Note: the PDK is modified. The flow below ran on IHP SG13G2 with a modified .lib file, in which the cells' delays, pin capacitances and power were randomly rescaled. The results are therefore not those of the original IHP SG13G2. The other PDK files (.lef, .gds, wire RC) are unchanged.

==> config.mk <==
export PLATFORM = ihp-sg13g2
export DESIGN_NAME = prg_fetch
export DESIGN_NICKNAME = d
export VERILOG_FILES = /design/src/rtl/prg_fetch.sv
export SDC_FILE = /design/constraint.sdc
export NUM_CORES = 1
export LEC_CHECK = 0
export BUFFER_PORTS_ARGS = -buffer_cell sg13g2_buf_1
export CAP_MARGIN = 30
export CORE_AREA = 18 18 81 84
export CTS_BUF_LIST = sg13g2_buf_4
export DETAILED_ROUTE_END_ITERATION = 8
export DIE_AREA = 0 0 99 102
export LIB_FILES = /design/modified/sg13g2_stdcell_typ_1p20V_25C.lib
export SYNTH_ARGS = -nofsm -noshare
export SYNTH_HDL_FRONTEND = slang
export SYNTH_SLANG_ARGS = --single-unit
==> constraint.sdc <==
create_clock -name CLK -period 1.53 [get_ports CLK]
set_clock_uncertainty 0.15 [all_clocks]
set_input_delay 0.306 -clock CLK [delete_from_list [all_inputs] [get_ports CLK]]
set_output_delay 0.306 -clock CLK [all_outputs]
set_load 0.02 [all_outputs]
==> src/rtl/prg_fetch.sv <==
// ---------------------------------------------------------------------------
// prg_fetch
//
// Program counter and instruction fetch stage of the 4-bit CPU. It reads one
// 8-bit machine code per instruction from program ROM and holds it in the
// instruction register (MC_CODE). For one cycle it raises EXEC so the
// downstream decoder can act on that code. On the edge that ends EXEC it
// updates the program counter and the carry flag from the decoder's requests.
//
// Optional feature macro: PRG_FETCH_WDT_EN
//   When defined, a ROM acknowledge watchdog is added, along with the WDT_ERR
//   port. If ROM_ACK stays low for P_ACK_TO fetch cycles, the stage injects
//   JMP 0 (8'hD0) and sets a sticky error flag.
//
// Parameters
//   P_RST_VEC   program counter value after reset
//   P_ACK_TO    watchdog limit in fetch wait cycles (watchdog build only)
//
// Ports
//   CLK         clock, rising edge
//   RST         asynchronous active-high reset
//   RUN         fetch enable (level); sampled in IDLE and EXEC only
//   ROM_D       ROM read data, valid while ROM_ACK = 1
//   ROM_ACK     ROM data valid
//   PRG_CNT_LD  decoder jump request, honoured in EXEC only
//   CARRY_LD    decoder carry load request, honoured in EXEC only
//   ALU_CO      ALU carry-out
//   ROM_A       ROM address (always equals PC)
//   ROM_RD      ROM read request (high in FETCH)
//   MC_CODE     instruction register
//   EXEC        execute strobe, one cycle per instruction
//   CARRY       carry flag register
//   PC          program counter
//   WDT_ERR     sticky ROM timeout flag (watchdog build only)
// ---------------------------------------------------------------------------
module prg_fetch #(
  parameter logic [3:0] P_RST_VEC = 4'h0,
  parameter logic [3:0] P_ACK_TO  = 4'hF
) (
  input  logic       CLK,
  input  logic       RST,
  input  logic       RUN,
  input  logic [7:0] ROM_D,
  input  logic       ROM_ACK,
  input  logic       PRG_CNT_LD,
  input  logic       CARRY_LD,
  input  logic       ALU_CO,
  output logic [3:0] ROM_A,
  output logic       ROM_RD,
  output logic [7:0] MC_CODE,
  output logic       EXEC,
  output logic       CARRY,
  output logic [3:0] PC
`ifdef PRG_FETCH_WDT_EN
  ,
  output logic       WDT_ERR
`endif
);

  typedef enum logic [1:0] {
    S_IDLE  = 2'd0,
    S_FETCH = 2'd1,
    S_EXEC  = 2'd2
  } state_t;

  state_t state;
  state_t state_next;

  // High when the current fetch cycle is abandoned by the watchdog.
  logic timeout;

  assign ROM_A = PC;

`ifdef PRG_FETCH_WDT_EN
  logic [3:0] wait_cnt;

  // The counter is compared against P_ACK_TO-1 because the timeout fires on
  // the same edge that would have incremented it to P_ACK_TO. That gives
  // exactly P_ACK_TO unacknowledged fetch cycles before JMP 0 is injected.
  assign timeout = (state == S_FETCH) && !ROM_ACK &&
                   (wait_cnt == (P_ACK_TO - 4'd1));

  // Wait counter and sticky error flag. The counter restarts whenever FETCH is
  // entered, whether the previous state was IDLE or EXEC.
  always_ff @(posedge CLK or posedge RST) begin
    if (RST) begin
      wait_cnt <= 4'd0;
      WDT_ERR  <= 1'b0;
    end else begin
      if ((state_next == S_FETCH) && (state != S_FETCH)) begin
        wait_cnt <= 4'd0;
      end else if ((state == S_FETCH) && !ROM_ACK) begin
        wait_cnt <= wait_cnt + 4'd1;
      end
      if (timeout) begin
        WDT_ERR <= 1'b1;
      end
    end
  end
`else
  // Without the watchdog, FETCH waits for ROM_ACK indefinitely. The timeout
  // parameter is still part of the interface, so it is folded into a
  // deliberately unused net.
  logic unused_ack_to;
  assign unused_ack_to = ^P_ACK_TO;
  assign timeout       = 1'b0;
`endif

  // State register.
  always_ff @(posedge CLK or posedge RST) begin
    if (RST) begin
      state <= S_IDLE;
    end else begin
      state <= state_next;
    end
  end

  // Next state and the strobes that depend only on the state. RUN is looked
  // at only in IDLE and EXEC, so a fetch that has started always completes and
  // executes.
  always_comb begin
    state_next = state;
    ROM_RD     = 1'b0;
    EXEC       = 1'b0;
    case (state)
      S_IDLE: begin
        if (RUN) begin
          state_next = S_FETCH;
        end
      end
      S_FETCH: begin
        ROM_RD = 1'b1;
        if (ROM_ACK || timeout) begin
          state_next = S_EXEC;
        end
      end
      S_EXEC: begin
        EXEC       = 1'b1;
        state_next = RUN ? S_FETCH : S_IDLE;
      end
      default: begin
        state_next = S_IDLE;
      end
    endcase
  end

  // Instruction register, program counter and carry flag.
  // MC_CODE is loaded only on the FETCH -> EXEC edge. PC and CARRY change only
  // on the edge that ends EXEC. Because reset is asynchronous, an instruction
  // caught in EXEC is dropped without applying its update.
  always_ff @(posedge CLK or posedge RST) begin
    if (RST) begin
      PC      <= P_RST_VEC;
      MC_CODE <= 8'h00;
      CARRY   <= 1'b0;
    end else begin
      if (state == S_FETCH) begin
        if (ROM_ACK) begin
          MC_CODE <= ROM_D;
        end else if (timeout) begin
          MC_CODE <= 8'hD0;
        end
      end
      if (state == S_EXEC) begin
        if (PRG_CNT_LD) begin
          PC <= MC_CODE[3:0];
        end else begin
          PC <= PC + 4'd1;
        end
        if (CARRY_LD) begin
          CARRY <= ALU_CO;
        end
      end
    end
  end

endmodule

==> ihp-sg13g2_excerpts/config.mk <==
# Excerpt of ihp-sg13g2/config.mk
# The design's config.mk overrides what is set with ?=.
export DONT_USE_CELLS += \
sg13g2_lgcp_1 \
sg13g2_sighold \
sg13g2_slgcp_1 \
sg13g2_dfrbp_2
export IO_PLACER_V ?= Metal2
export IO_PLACER_H ?= Metal3
export MIN_ROUTING_LAYER    ?= Metal2
export MAX_ROUTING_LAYER    ?= Metal5
==> ihp-sg13g2_excerpts/tech.lef <==
# Excerpt of ihp-sg13g2/lef/sg13g2_tech.lef
LAYER Metal2
  TYPE ROUTING ;
  DIRECTION VERTICAL ;
  PITCH 0.48 ;
  WIDTH 0.20 ;
END Metal2
LAYER Metal3
  TYPE ROUTING ;
  DIRECTION HORIZONTAL ;
  PITCH 0.42 ;
  WIDTH 0.20 ;
END Metal3
LAYER Metal4
  TYPE ROUTING ;
  DIRECTION VERTICAL ;
  PITCH 0.48 ;
  WIDTH 0.20 ;
END Metal4
LAYER Metal5
  TYPE ROUTING ;
  DIRECTION HORIZONTAL ;
  PITCH 0.42 ;
  WIDTH 0.20 ;
END Metal5
# Excerpt of ihp-sg13g2/lef/sg13g2_stdcell.lef
SITE CoreSite
  CLASS CORE ;
  SIZE 0.48 BY 3.78 ;
END CoreSite
==> ihp-sg13g2_excerpts/setRC.tcl <==
# Excerpt of ihp-sg13g2/setRC.tcl
# Resistance in kohm and capacitance in pF, per um of wire. Final timing uses extracted values instead.
set_layer_rc -layer Metal2 -resistance 2.53519E-03 -capacitance 1.69121E-04
set_layer_rc -layer Metal3 -resistance 1.54329E-03 -capacitance 1.82832E-04
set_layer_rc -layer Metal4 -resistance 6.31424E-04 -capacitance 1.66454E-04
set_layer_rc -layer Metal5 -resistance 6.84051E-04 -capacitance 8.57431E-05
set_wire_rc -signal -resistance 2.07259E-03 -capacitance 1.73072E-04
set_wire_rc -clock -resistance 2.48603E-03 -capacitance 1.44812E-04
==> ihp-sg13g2_excerpts/modified/cells.lib <==
/* modified .lib: these are not the original PDK's values */
/* An excerpt, not the whole library; the values are the modified ones that the flow read. Cells:
   for some kinds of gate, the type with the most instances after synthesis of the first run. It
   also covers part of the worst setup path after synthesis of the first run. Delay tables are given
   for some arcs of that path, cut to the rows and columns near its slews and loads. Further tables
   are examples, with their first few index points only. Other cells, attributes and tables are
   omitted. */
/* /design/modified/sg13g2_stdcell_typ_1p20V_25C.lib (modified) */
library (sg13g2_stdcell_typ_1p20V_25C) {
  delay_model : table_lookup;
  capacitive_load_unit (1,pf);
  leakage_power_unit : "1pW";
  time_unit : "1ns";
  voltage_unit : "1V";
  nom_voltage : 1.2;
  power_lut_template (POWER_7x7ds1) {
    variable_1 : input_transition_time;
    variable_2 : total_output_net_capacitance;
  }
  lu_table_template (TIMING_DELAY_7x7ds1) {
    variable_1 : input_net_transition;
    variable_2 : total_output_net_capacitance;
  }
  power_lut_template (passive_POWER_7x1ds1) {
    variable_1 : input_transition_time;
  }
  cell (sg13g2_a21oi_1) {
    area : 9.072;
    cell_leakage_power : 148.82;
    pin (Y) {
      direction : "output";
      function : "!((A1*A2)+B1)";
      timing () {
        related_pin : "A1";
        timing_sense : negative_unate;
        timing_type : combinational;
        cell_rise (TIMING_DELAY_7x7ds1) {
          index_1 ("0.0186, 0.0966");
          index_2 ("0.001, 0.0234");
          values ( \
            "0.0652052, 0.248397", \
            "0.10098, 0.293515" \
          );
        }
      }
    }
    pin (A1) {
      direction : "input";
      capacitance : 0.00271253;
    }
    pin (A2) {
      direction : "input";
      capacitance : 0.00274454;
    }
    pin (B1) {
      direction : "input";
      capacitance : 0.00259046;
    }
  }
  cell (sg13g2_and3_1) {
    area : 12.7008;
    cell_leakage_power : 293.324;
    pin (X) {
      direction : "output";
      function : "(A*B*C)";
      timing () {
        related_pin : "C";
        timing_sense : positive_unate;
        timing_type : combinational;
        cell_fall (TIMING_DELAY_7x7ds1) {
          index_1 ("0.174, 0.3294");
          index_2 ("0.001, 0.0234, 0.039");
          values ( \
            "0.237936, 0.346117, 0.409446", \
            "0.30608, 0.420096, 0.483453" \
          );
        }
      }
    }
    pin (A) {
      direction : "input";
      capacitance : 0.00278929;
    }
    pin (B) {
      direction : "input";
      capacitance : 0.00276585;
    }
    pin (C) {
      direction : "input";
      capacitance : 0.00277473;
    }
  }
  cell (sg13g2_buf_1) {
    area : 7.2576;
    cell_leakage_power : 116.936;
    pin (X) {
      direction : "output";
      function : "A";
      timing () {
        related_pin : "A";
        timing_sense : positive_unate;
        timing_type : combinational;
        cell_rise (TIMING_DELAY_7x7ds1) {
          index_1 ("0.0186, 0.0966");
          index_2 ("0.001, 0.0234, 0.039");
          values ( \
            "0.0919467, 0.213333, 0.293948", \
            "0.153502, 0.276072, 0.356819" \
          );
        }
      }
    }
    pin (A) {
      direction : "input";
      capacitance : 0.00269343;
    }
  }
  cell (sg13g2_dfrbpq_1) {
    area : 48.9888;
    cell_leakage_power : 556.462;
    pin (Q) {
      direction : "output";
      function : "IQ";
      timing () {
        related_pin : "CLK";
        timing_sense : non_unate;
        timing_type : rising_edge;
        cell_rise (TIMING_DELAY_7x7ds1) {
          index_1 ("0.0186, 0.0966");
          index_2 ("0.0234, 0.039, 0.0648");
          values ( \
            "0.363352, 0.43439, 0.552257", \
            "0.425911, 0.49714, 0.614419" \
          );
        }
      }
    }
    pin (CLK) {
      direction : "input";
      capacitance : 0.00337901;
      internal_power () {
        rise_power (passive_POWER_7x1ds1) {
          index_1 ("0.0186, 0.0966");
          values ( \
            "0.0086165, 0.00831519" \
          );
        }
      }
    }
    pin (D) {
      direction : "input";
      capacitance : 0.00173194;
    }
    pin (RESET_B) {
      direction : "input";
      capacitance : 0.00620573;
    }
    ff (IQ,IQN) {
      clear : "RESET_B'";
      clocked_on : "CLK";
      next_state : "D";
    }
  }
  cell (sg13g2_inv_1) {
    area : 5.4432;
    cell_leakage_power : 75.6038;
    pin (Y) {
      direction : "output";
      function : "!(A)";
      timing () {
        related_pin : "A";
        timing_sense : negative_unate;
        timing_type : combinational;
        cell_rise (TIMING_DELAY_7x7ds1) {
          index_1 ("0.0186, 0.0966, 0.174");
          index_2 ("0.001, 0.0234, 0.039");
          values ( \
            "0.0230325, 0.0950845, 0.143513", \
            "0.0446134, 0.142664, 0.193023", \
            "0.0553944, 0.180354, 0.236585" \
          );
        }
      }
    }
    pin (A) {
      direction : "input";
      capacitance : 0.00260938;
    }
  }
  cell (sg13g2_mux2_1) {
    area : 18.144;
    cell_leakage_power : 379.362;
    pin (X) {
      direction : "output";
      function : "(!S*A0)+(S*A1)";
      timing () {
        related_pin : "A0";
        timing_sense : positive_unate;
        timing_type : combinational;
        cell_rise (TIMING_DELAY_7x7ds1) {
          index_1 ("0.0186, 0.0966, 0.174");
          index_2 ("0.001, 0.0234, 0.039");
          values ( \
            "0.12131, 0.229746, 0.297905", \
            "0.17584, 0.284787, 0.353095", \
            "0.212948, 0.323266, 0.391794" \
          );
        }
      }
      internal_power () {
        related_pin : "S";
        rise_power (POWER_7x7ds1) {
          index_1 ("0.0186, 0.0966, 0.174");
          index_2 ("0.001, 0.0234, 0.039");
          values ( \
            "0.00789679, 0.00822791, 0.00825184", \
            "0.00781732, 0.00813166, 0.00818246", \
            "0.00779018, 0.00804292, 0.00809651" \
          );
        }
      }
    }
    pin (A0) {
      direction : "input";
      capacitance : 0.00258591;
    }
    pin (A1) {
      direction : "input";
      capacitance : 0.00268269;
    }
    pin (S) {
      direction : "input";
      capacitance : 0.00469679;
    }
  }
  cell (sg13g2_nand2b_1) {
    area : 9.072;
    cell_leakage_power : 190.355;
    pin (Y) {
      direction : "output";
      function : "!(!A_N*B)";
    }
    pin (A_N) {
      direction : "input";
      capacitance : 0.0027803;
    }
    pin (B) {
      direction : "input";
      capacitance : 0.00375146;
    }
  }
  cell (sg13g2_nand3_1) {
    area : 9.072;
    pin (Y) {
      direction : "output";
      function : "!(A*B*C)";
      timing () {
        related_pin : "A";
        timing_sense : negative_unate;
        timing_type : combinational;
        cell_fall (TIMING_DELAY_7x7ds1) {
          index_1 ("0.174, 0.3294");
          index_2 ("0.001, 0.0234");
          values ( \
            "0.145576, 0.428959", \
            "0.183848, 0.529052" \
          );
        }
      }
    }
    pin (A) {
      direction : "input";
      capacitance : 0.00357091;
    }
    pin (B) {
      direction : "input";
      capacitance : 0.00373177;
    }
    pin (C) {
      direction : "input";
      capacitance : 0.00369417;
    }
  }
  cell (sg13g2_nor4_1) {
    area : 10.8864;
    cell_leakage_power : 204.512;
    pin (Y) {
      direction : "output";
      function : "!(A+B+C+D)";
      timing () {
        related_pin : "B";
        timing_sense : negative_unate;
        timing_type : combinational;
        cell_rise (TIMING_DELAY_7x7ds1) {
          index_1 ("0.0186, 0.0966");
          index_2 ("0.001, 0.0234");
          values ( \
            "0.132058, 0.449601", \
            "0.161882, 0.480887" \
          );
        }
      }
    }
    pin (A) {
      direction : "input";
      capacitance : 0.0025686;
    }
    pin (B) {
      direction : "input";
      capacitance : 0.00258258;
    }
    pin (C) {
      direction : "input";
      capacitance : 0.0025562;
    }
    pin (D) {
      direction : "input";
      capacitance : 0.00243603;
    }
  }
  cell (sg13g2_o21ai_1) {
    area : 9.072;
    cell_leakage_power : 240.616;
    pin (Y) {
      direction : "output";
      function : "!((A1+A2)*B1)";
      timing () {
        related_pin : "A1";
        timing_sense : negative_unate;
        timing_type : combinational;
        cell_rise (TIMING_DELAY_7x7ds1) {
          index_1 ("0.0186, 0.0966, 0.174");
          index_2 ("0.001, 0.0234, 0.039");
          values ( \
            "0.0842203, 0.28177, 0.41704", \
            "0.120139, 0.3226, 0.458227", \
            "0.143494, 0.357544, 0.493667" \
          );
        }
      }
      internal_power () {
        related_pin : "B1";
        rise_power (POWER_7x7ds1) {
          index_1 ("0.0186, 0.0966");
          index_2 ("0.001, 0.0234, 0.039");
          values ( \
            "0.00117378, 0.00152972, 0.00152444", \
            "0.00106748, 0.00136613, 0.00139314" \
          );
        }
      }
    }
    pin (A1) {
      direction : "input";
      capacitance : 0.00286582;
    }
    pin (A2) {
      direction : "input";
      capacitance : 0.00283951;
    }
    pin (B1) {
      direction : "input";
      capacitance : 0.00272819;
    }
  }
}
The following results are with the modified .lib, not the original.
# == Use of the excerpt's cells after synthesis of the first run ==
# synth_cells_by_type
cell,count,total_area_um2
dfrbpq_1,15,734.8
mux2_1,9,163.3
o21ai_1,7,63.5
inv_1,6,32.7
buf_1,4,29.0
nand2b_1,3,27.2
nor4_1,2,21.8
a21oi_1,2,18.1
and3_1,1,12.7
nand3_1,1,9.1
types not in the excerpt (10),10,99.8
total,60,1212.0

# == Cell delays on the worst setup path before layout of the first run ==
# Ideal clock, no wire load.
# synth_launch
path_kind,register -> register
launch_clk_at_ns,0.0000
# synth_path_arcs
cell,arc,edge_in_out,in_slew_ns,output_load_pF,arc_delay_ns,t_out_ns
dfrbpq_1,CLK to Q,rise to rise,0.0000,0.0413,0.4301,0.4301
nand3_1,A to Y,rise to fall,0.2869,0.0078,0.2724,0.7025
and3_1,C to X,fall to fall,0.2203,0.0026,0.2660,0.9685
nor4_1,B to Y,fall to rise,0.0482,0.0017,0.1536,1.1221
# synth_path_end
arrival_ns,1.1221
required_ns,1.1395
path_slack_ns,0.0174

The following results are with the modified .lib, not the original.
==> results of run 1 <==
per-layer routing:
metal	track usage [%]	routed length, um	vias to the layer above
Metal5	0	0	-
Metal4	0	18	0
Metal3	6.87	1240	4
Metal2	8.56	1200	237
Metal1	-	-	308
registers in the layout, indices dropped and copies added, names as in the netlist:
signal	cells
PC	4
MC_CODE	8
CARRY	1
state	2
where the power goes:
part	internal, mW	switching (mW)
combinational	0.194	0.249
clock	0.0771	0.0998
sequential	0.562	0.0662
layout by cell type (no fill, tap or decap):
cell      netlist  layout
buf_1           4      27
dfrbpq_1       15       9
mux2_1          9       9
buf_8           0       9
buf_2           0       9
inv_1           6       7
o21ai_1         7       7
dfrbpq_2        0       6
buf_4           0       5
nand2b_1        3       2
a21oi_1         2       2
nor4_1          2       2
nor2b_2         1       1
nand2_2         1       1
nand2b_2        0       1
inv_4           0       1
and2_1          1       1
nand3b_1        1       1
a22oi_1         1       1
nand3_1         1       1
a21o_1          1       1
and3_1          1       1
nor2_1          1       1
nor3_1          1       1
nand2_1         1       1
critical path, delay by kind of cell, from the launching register on:
family	cells	cell delay, ps
buf+inv	2	220
flops	1	340
simple gates	1	220
repair_timing:
item | in CTS | in global routing
endpoints found under the setup margin | 5 | 25
pin swaps | 0 | 4
resized for setup | 13 | 19
gates cloned | 0 | 0
endpoints found under the hold margin | 0 | 0
setup buffers | 3 | 2
cell type report:
type	instances	area share, %
flip-flops and latches	15	42.1
repair buffers	45	27.7
multi-input cells	34	23.4
clock buffers	5	4.10
inverters	7	2.46
clock inverters	1	0.307
cell families (layout without fill, tap and decap cells):
family          count (synthesis)  after routing  share of synthesized area, %
mux                             9              9                          13.5
buf+inv                        11             58                          5.69
compound gates                 11             11                          8.68
simple gates                   14             14                          11.5
flops                          15             15                          60.6
worst max-delay path by stage:
stage	cells after the start	slack, ps	endpoint
after floorplan	3	20	PC[3]
after global placement	4	100	PC[3]
after detailed placement	3	50	PC[3]
after CTS	3	-120	EXEC
after global routing	2	-160	ROM_RD
final	3	-80	EXEC
per-stage QoR:
step / TNS, ps / power (mW) / hold slack (ps) / worst slack [ps]
final: -149 / 1.25 / 23.7 / -83.3
after global routing: -798 / 1.33 / 9.21 / -161
after CTS: -290 / 1.22 / 19.7 / -121
after detailed placement: 0 / 0.977 / 322 / 47.1
after global placement: 0 / 0.969 / 304 / 97.2
after floorplan: 0 / 0.847 / 280 / 17.4
==> summary.md, run 1 <==
| Metric | Value |
|---|---|
| Yosys cell types | `20` |
| First-pass GRT wire length | `between 3 and 4 mm` |
| Most used DFF post-synth | `dfrbpq_1` |
| Most numerous cell in the Yosys netlist | `dfrbpq_1` |
| GR Overflow Total | `0` |
| Leakage power | `about 210 nW` |
| Die Wd | `99 um` |
| Die area | `between 10000 and 15000 um^2` |
| Mapped Nets | `75` |
| Power Dens Cells | `roughly 700 nW/um^2` |
| H-tree depth | `2` |
| Initial DRC Count | `34` |
| I/O Buffers | `33` |
| Post-CTS Hold Buffers | `0` |
| Min-Delay Endpoint | `state[0]` |
| Ports | `34` |
| Final WL | `2.46 mm` |
| Synthesis-to-layout area growth | `46.1%` |
| CP max stage delay | `between 300 and 400 ps` |
| Failing checks | `setup timing` |
| Final Core Density | `44.2%` |
| VDD IR-drop max | `6310 uV` |
| R2r worst-path depth | `4` |
| Worst r2r src | `state[0]` |
| Status | `finished with violations` |
| Register bit total from synthesis | `15` |
| FILL cells | `between 200 and 300` |
| Rel. slew slack | `approximately nine tenths` |
| Register area share after synthesis | `between 60% and 70%` |
| Vias per cell | `5.13` |
| Syn Inst Count | `60` |
| Initial Util | `a little under a third` |
| Final-report setup violation count | `2` |
| GPL Wtd Cong | `around 0.53` |
| Fin area | `1770 um^2` |
| Max-fanout violation count | `0` |
| Least-Margin Pin Slew | `~260 ps` |
| Largest net degree at the start of global routing | `9` |
| Worst-Skew Late Latency | `380 ps` |
| Yosys top cell area share | `roughly 61%` |
| Gr usage total | `under 10%` |
| Average cell area after synthesis | `between 20 and 25 um^2` |
| Fraction of the cycle the final worst path needs | `105%` |
| Hold path depth | `3` |
| Post-synth top area cell | `dfrbpq_1` |
| Die H | `between 100 and 150 um` |
| Hold Path Origin | `RUN` |
| RSZ-0062 raised after global routing | `true` |
| Initial antenna violation count | `0` |
| # Taps | `0` |
| TritonRoute pass-1 iters | `4` |
| Placed cell count | `96` |
| Vias in the first global route | `roughly 630` |
| # rows | `17` |
| Critical path launch point type | `register` |
| R2r endpoint | `MC_CODE[2]` |
| Hpwl dp | `~2.0 mm` |
| Top area cells in the synthesized netlist | `dfrbpq_1 (61%), mux2_1 (13%), o21ai_1 (5.2%), inv_1 (2.7%), buf_1 (2.4%)` |
| Pins Over Slew Limit | `0` |
| Max FO, Critical Path | `3` |
| Critical path, cell by cell | `nand2b_2, inv_4, buf_8` |
| Crit end category | `primary output` |
| Post-DR wirelength/cell | `between 20 and 25 um` |
| CP Class | `reg2out` |
| Post-route DRC | `0` |
| Worst path required time | `1070 ps` |
| Sink Count | `15` |
| FF/Latch Area | `~750 um^2` |
| Synthesized area | `about 1200 um^2` |
| Layout Nets | `approximately 120` |
| Worst reg2reg setup slack | `40 ps` |
| CTS tree | `done` |
| Critical path's slowest cell | `dfrbpq_2` |
| Core area | `4010 um^2` |
| Max clock buf depth | `2` |
| Dpl cell area | `around 1500 um^2` |
| Final setup margin | `-83.3 ps` |
| CTS buffer count | `5` |
| Clock Tree Root | `buf_4` |
| N_diodes | `0` |
| Max_cap viols | `0` |
| Min Tclk post-route | `approximately 1600 ps` |
| Synth cell count leaders | `dfrbpq_1 (15), mux2_1 (9), o21ai_1 (7)` |
| Fin cells | `107` |
| Worst hold path class | `in2reg` |
| Worst Setup SP | `state[0]` |
| Synth warn | `1` |
| CP arrival | `about 1200 ps` |
| Maximum clock frequency | `slightly above 600 MHz` |
| Reg clk slew, reported paths | `70 ps` |
| Multi-input gate area | `414 um^2` |
| Share of layout cells above drive strength 1 | `a little under a third` |
| Final hold vios | `0` |
| ANT nets after route | `0` |
| Vias post-DR | `549` |
Note: power is estimated with default switching activity, not from simulation.
==> inputs of run 2 (changes only) <==
==> constraint.sdc (replaced) <==
create_clock -name CLK -period 1.53 [get_ports CLK]
set_clock_uncertainty 0.15 [all_clocks]
set_input_delay 0.459 -clock CLK [delete_from_list [all_inputs] [get_ports CLK]]
set_output_delay 0.459 -clock CLK [all_outputs]
set_load 0.02 [all_outputs]
The following results are with the modified .lib, not the original.
==> run 2 against run 1 <==
  * The flow still finishes with violations (setup timing)
  * Core utilization up 8.0 points
  * Hold slack better by 160 ps
  * Via count up 1.6%
  * Cell count up 10%
  * Register-to-register slack worse by 210 ps
  * Non-clock buffer count up 11
  * Maximum frequency down 6.6%
  * Routed wire length up 10%
  * Sequential share of layout area down 5.7 points
  * Power up 16%
  * Critical path depth unchanged
  * Combinational power up 33%
==> summary.md, run 2 (synthesized netlist as in run 1, its figures left out) <==
| Metric | Value |
|---|---|
| Status | `finished with violations` |
| Failing checks | `setup timing` |
| Die H | `102 um (unchanged)` |
| Final setup margin | `-197 ps (-113 ps)` |
| Die Wd | `99 um (unchanged)` |
| Hold Path Origin | `RUN` |
| Post-route DRC | `0 (unchanged)` |
| Worst Hold Margin | `179 ps (+155 ps)` |
| Critical path, cell by cell | `nand2b_2, inv_4, buf_8` |
| # Taps | `0 (unchanged)` |
| Critical path launch point type | `register` |
| Max-fanout violation count | `0 (unchanged)` |
| Final WL | `2.72 mm (+10%)` |
| Rel. slew slack | `89.2% (-0.28 points)` |
| Least-Margin Pin Slew | `271 ps (+6.97 ps)` |
| Initial Util | `30.2% (unchanged)` |
| Fin area | `2090 um^2 (+18%)` |
| Place WS | `-67.4 ps (-115 ps)` |
| N_diodes | `0 (unchanged)` |
| VDD IR-drop max | `6080 uV (-3.7%)` |
| Share of layout cells above drive strength 1 | `43.2% (+12 points)` |
| Largest net degree at the start of global routing | `9 (unchanged)` |
| Final Core Density | `52.1% (+8.0 points)` |
| Biggest register | `MC_CODE` |
| # rows | `17 (unchanged)` |
| Maximum clock frequency | `579 MHz (-6.6%)` |
| CTS tree | `done` |
| CP Class | `reg2out` |
| First-pass GRT wire length | `3.98 mm (-0.38%)` |
| Min-Delay Endpoint | `state[0]` |
| Post-CTS Hold Buffers | `0 (unchanged)` |
| Critical path's slowest cell | `dfrbpq_2` |
| Power Dens Cells | `692 nW/um^2 (-1.8%)` |
| Core area | `4010 um^2 (unchanged)` |
| GPL Wtd Cong | `0.531 (about the same)` |
| Layout Nets | `134 (+8.9%)` |
| Vias in the first global route | `611 (-3.6%)` |
| FILL cells | `230 (-8.4%)` |
| Max_cap viols | `0 (unchanged)` |
| Commonest non-fill, non-tap cells in the layout | `buf_1 (32), buf_8 (22), dfrbpq_2 (15)` |
| R2r endpoint | `MC_CODE[6]` |
| Crit end category | `primary output` |
| CP arrival | `1120 ps (-40 ps)` |
| Max FO, Critical Path | `3 (unchanged)` |
| Die area | `10100 um^2 (unchanged)` |
| H-tree depth | `2 (unchanged)` |
| Dpl cell area | `1520 um^2 (+2.6%)` |
| Vias per cell | `4.73 (-7.8%)` |
| Max clock buf depth | `2 (unchanged)` |
| Pins Over Slew Limit | `0 (unchanged)` |
| Synthesis-to-layout area growth | `72.5%` |
| Pwr Total | `1.45 mW (+16%)` |
| Worst hold path class | `in2reg` |
| Worst Path Buf+Inv | `2 (unchanged)` |
| Worst path required time | `920 ps (-150 ps)` |
| Post-DR wirelength/cell | `23.1 um (about the same)` |
| Hpwl dp | `2.08 mm (+3.5%)` |
| Fraction of the cycle the final worst path needs | `113% (+7.4 points)` |
| Reg clk slew, reported paths | `70 ps (about the same)` |
| GR Overflow Total | `0 (unchanged)` |
| ANT nets after route | `0 (unchanged)` |
| I/O Buffers | `33 (unchanged)` |
| RSZ-0062 raised after global routing | `true` |
| Largest registers | `MC_CODE x8, PC x4, state x2` |
| R2r worst-path depth | `5 (+1)` |
| Initial DRC Count | `52 (+53%)` |
| Final hold vios | `0 (unchanged)` |
| CP max stage delay | `330 ps (about the same)` |
| Initial antenna violation count | `0 (unchanged)` |
| Hold path depth | `3 (unchanged)` |
| Sink Count | `15 (unchanged)` |
| Number of flip-flops under the largest register name | `8 (unchanged)` |
| Worst reg2reg setup slack | `-170 ps (-210 ps)` |
| Clock Tree Root | `buf_4` |
| CP top delay family | `flip-flops` |
| Commonest non-fill, non-tap cell in the layout | `buf_1` |
| Worst-Skew Late Latency | `380 ps (about the same)` |
| CTS buffer count | `5 (unchanged)` |
| Vias post-DR | `558 (+1.6%)` |
| Gr usage total | `3.86% (+0.031 points)` |
| Final-report setup violation count | `21 (+19)` |
| TritonRoute pass-1 iters | `3 (-1)` |
| Ports | `34 (unchanged)` |
| Leakage power | `192 nW (-9.1%)` |
| Worst r2r src | `state[0]` |
| Min Tclk post-route | `1730 ps (+113 ps)` |
-- run 2: changes by cell type in the layout (fill, tap and decap cells not counted), sizes merged --
cell	delta
buf	+11
-- run 2: report_power, final --
part / switching (mW) / internal [mW]
clock network: 0.0975 / 0.0771
registers: 0.105 / 0.576
logic: 0.269 / 0.321
total: 0.471 / 0.975
-- run 2: repair_timing --
item	in CTS	in global routing
setup buffers	9	8
gates resized for setup	48	12
endpoints found under the setup margin	19	33
pin swaps	1	2
cloned	0	0
-- run 2: metal layers --
metal   vias to the layer above  wire, um  global-route usage (%)
Metal5                        -         0                       0
Metal1                      330         -                       -
Metal4                        0        61                   0.141
Metal2                      215      1470                    8.98
Metal3                       13      1190                    6.54
-- run 2: final cells by class --
type / instances / area [um^2] / share of cell area (%)
clock buffers: 5 / 72.6 / 3.47
clock inverters: 1 / 5.44 / 0.260
inverters: 7 / 45.4 / 2.17
multi-input cells: 34 / 435 / 20.8
flip-flops and latches: 15 / 762 / 36.5
repair buffers: 56 / 769 / 36.8
-- run 2: through the flow --
step,instances,setup TNS [ps]
global placement,96,-12.2
floorplan,60,0
detailed placement,96,-101
global route,118,-4470
CTS,111,-2710
finish,118,-2150
-- run 2: worst max path at each step --
stage | slack [ps] | to | cells after the start | startpoint
final | -200 | EXEC | 3 | state[0]
after global routing | -280 | EXEC | 3 | state[0]
after global placement | -10 | PC[3] | 4 | PRG_CNT_LD
after floorplan | 20 | PC[3] | 3 | PC[0]
after detailed placement | -70 | PC[3] | 4 | PRG_CNT_LD
after CTS | -230 | EXEC | 3 | state[1]
-- run 2: tightest hold or removal path: stages --
cell and delay [ps]:
buf_1 90, inv_1 40, o21ai_1 60
==> inputs of run 3 (changes only) <==
==> constraint.sdc (replaced) <==
create_clock -name CLK -period 1.53 [get_ports CLK]
set_clock_uncertainty 0.15 [all_clocks]
set_input_delay 0.153 -clock CLK [delete_from_list [all_inputs] [get_ports CLK]]
set_output_delay 0.153 -clock CLK [all_outputs]
set_load 0.02 [all_outputs]
The following results are with the modified .lib, not the original.
==> run 3 against run 2 <==
  * Non-clock buffer count fell by 4
  * Count of clock-buffer cells in the layout did not move
  * First-iteration DRC count fell by 71%
  * Via count rose by 3.9%
  * Worst setup slack improved by 250 ps
  * Sequential cell count did not move
  * Largest cell class is now sequential cells
  * Power fell by 16%
  * Cell count fell by 3.4%
  * Highest routed layer unchanged
  * The flow now finishes without violations
==> summary.md, run 3 (synthesized netlist as in run 1, its figures left out) <==
| Metric | Value |
|---|---|
| Combinational fraction of design power | `34.5% (-6.3 points)` |
| Hold path depth | `3 (unchanged)` |
| Switching Share | `33.3% (+0.71 points)` |
| Share of layout cells above drive strength 1 | `21.9% (-21 points)` |
| FILL cells | `238 (+3.5%)` |
| Initial Util | `30.2% (unchanged)` |
| Commonest non-fill, non-tap cell in the layout | `buf_1` |
| Vias in the first global route | `625 (+2.3%)` |
| Least-Margin Pin Slew | `260 ps (-11.1 ps)` |
| VDD IR-drop max | `5820 uV (-4.2%)` |
| Cell count along the critical path | `3 (unchanged)` |
| Die Wd | `99 um (unchanged)` |
| RSZ-0062 raised after global routing | `true` |
| Core area | `4010 um^2 (unchanged)` |
| CTS buffer count | `5 (unchanged)` |
| Min Tclk post-route | `1480 ps (-245 ps)` |
| Die H | `102 um (unchanged)` |
| R2r worst-path depth | `4 (-1)` |
| Maximum clock frequency | `675 MHz (+17%)` |
| Dpl cell area | `1480 um^2 (-2.9%)` |
| Worst hold path class | `in2reg` |
| Max FO, Critical Path | `7 (+4)` |
| Multi-input gate area | `414 um^2 (-5.0%)` |
| Ports | `34 (unchanged)` |
| Fraction of the cycle the final worst path needs | `96.8% (-16 points)` |
| Fin Setup TNS | `0 ps (+2150 ps)` |
| Max_cap viols | `0 (unchanged)` |
| ANT nets after route | `0 (unchanged)` |
| N_diodes | `0 (unchanged)` |
| Int Power | `0.809 mW (-17%)` |
| Critical path, cell by cell | `nand2b_2, inv_4, buf_8` |
| Hold Path Origin | `ROM_ACK` |
| Leakage power | `209 nW (+8.5%)` |
| R2r endpoint | `MC_CODE[0]` |
| Critical path launch point type | `register` |
| TritonRoute pass-1 iters | `4 (+1)` |
| Gr usage total | `3.73% (-0.13 points)` |
| CP arrival | `1180 ps (+60 ps)` |
| Worst-Skew Late Latency | `370 ps (about the same)` |
| Worst r2r src | `state[0]` |
| FF/Latch Area | `742 um^2 (-2.6%)` |
| # Taps | `0 (unchanged)` |
| Max clock buf depth | `2 (unchanged)` |
| Final Core Density | `45.9% (-6.2 points)` |
| Post-route DRC | `0 (unchanged)` |
| Vias post-DR | `580 (+3.9%)` |
| CP top delay family | `flip-flops` |
| Worst Path Buf+Inv | `2 (unchanged)` |
| GPL Wtd Cong | `0.524 (-1.4%)` |
| Status | `finished, final reports clean` |
| Vias per cell | `5.09 (+7.6%)` |
| Largest registers | `MC_CODE x8, PC x4, state x2` |
| Largest net degree at the start of global routing | `9 (unchanged)` |
| P_sw | `0.404 mW (-14%)` |
| Die area | `10100 um^2 (unchanged)` |
| Initial DRC Count | `15 (-71%)` |
| Worst path required time | `1230 ps (+310 ps)` |
| CTS tree | `done` |
| Initial antenna violation count | `0 (unchanged)` |
| Reg clk slew, reported paths | `70 ps (about the same)` |
| Pins Over Slew Limit | `0 (unchanged)` |
| First-pass GRT wire length | `4.11 mm (+3.3%)` |
| Fin area | `1840 um^2 (-12%)` |
| Hpwl dp | `2.03 mm (-2.5%)` |
| Clk pwr share | `14.3% (+2.2 points)` |
| Max-fanout violation count | `0 (unchanged)` |
| Layout Nets | `130 (-3.0%)` |
| Final WL | `2.49 mm (-8.6%)` |
| GR Overflow Total | `0 (unchanged)` |
| Sink Count | `15 (unchanged)` |
| Sequential Power Share | `51.2% (+4.1 points)` |
| Crit end category | `primary output` |
| Post-DR wirelength/cell | `21.8 um (-5.4%)` |
| Final-report setup violation count | `0 (-100%)` |
| Synthesis-to-layout area growth | `51.8%` |
| # rows | `17 (unchanged)` |
| Final hold vios | `0 (unchanged)` |
| Critical path's slowest cell | `dfrbpq_2` |
| CP Class | `reg2out` |
| Clock Tree Root | `buf_4` |
| Rel. slew slack | `89.6% (+0.44 points)` |
| Number of flip-flops under the largest register name | `8 (unchanged)` |
| Commonest non-fill, non-tap cells in the layout | `buf_1 (30), dfrbpq_1 (11), dlygate4sd3_1 (10)` |
| I/O Buffers | `33 (unchanged)` |
| Biggest register | `MC_CODE` |
| Min-Delay Endpoint | `state[0]` |
| Power Dens Cells | `659 nW/um^2 (-4.7%)` |
| H-tree depth | `2 (unchanged)` |
| Pwr Total | `1.21 mW (-16%)` |
| Worst reg2reg setup slack | `70 ps (+240 ps)` |
| CP max stage delay | `340 ps (about the same)` |
==> run 3: how the worst max path moves through the flow <==
stage	start	end	slack [ps]
3_3_place_gp	PC[2]	PC[3]	90
5_1_grt	state[0]	EXEC	-50
3_5_place_dp	state[0]	MC_CODE[4]	10
2_1_floorplan	PC[0]	PC[3]	20
6_report	state[0]	EXEC	50
4_1_cts	PC[0]	PC[0]	-20
==> run 3: per-layer routing <==
metal	wire [um]	GRT usage (%)	vias up	part of all wire, %
Metal5	0	0	-	0
Metal4	9	0	0	0.36
Metal3	1230	6.58	4	49
Metal2	1250	8.51	253	50
Metal1	-	-	323	-
==> run 3: cell type report <==
cell class | instances | area share [%]
Clock inverter | 1 | 0.296
Multi-Input combinational cell | 34 | 22.5
Timing Repair Buffer | 52 | 30.6
Inverter | 7 | 2.37
Clock buffer | 5 | 3.94
Sequential cell | 15 | 40.3
==> run 3: stage by stage <==
stage / hold WS (ps) / cells / setup slack [ps]
6_report: 62.2 / 114 / 48.5
3_5_place_dp: 267 / 95 / 13.9
5_1_grt: 66.4 / 114 / -54.1
2_1_floorplan: 148 / 60 / 17.4
4_1_cts: 52.1 / 111 / -23.7
3_3_place_gp: 276 / 95 / 93.9
==> run 3: timing repair <==
item / in CTS / in global routing
hold buffers: 10 / 0
endpoints found under the hold margin: 10 / 0
endpoints found under the setup margin: 11 / 13
gates resized for setup: 8 / 12
setup buffers: 0 / 3
cloned: 0 / 0
pin swaps: 1 / 2
==> run 3: worst reg2reg max path: stages (launching register included) <==
cell	delay (ps)
dfrbpq_2	340
nor2b_2	180
nand2_2	150
buf_1	220
mux2_1	230
==> run 3: power by group through the flow <==
| stage | Clock (mW) | Combinational [mW] | Sequential [mW] |
|---|---|---|---|
| floorplan | 0 | 0.152 | 0.696 |
| CTS | 0.180 | 0.381 | 0.613 |
| finish | 0.173 | 0.418 | 0.622 |
| detailed placement | 0 | 0.359 | 0.620 |
| global route | 0.197 | 0.459 | 0.641 |
| global placement | 0 | 0.354 | 0.616 |
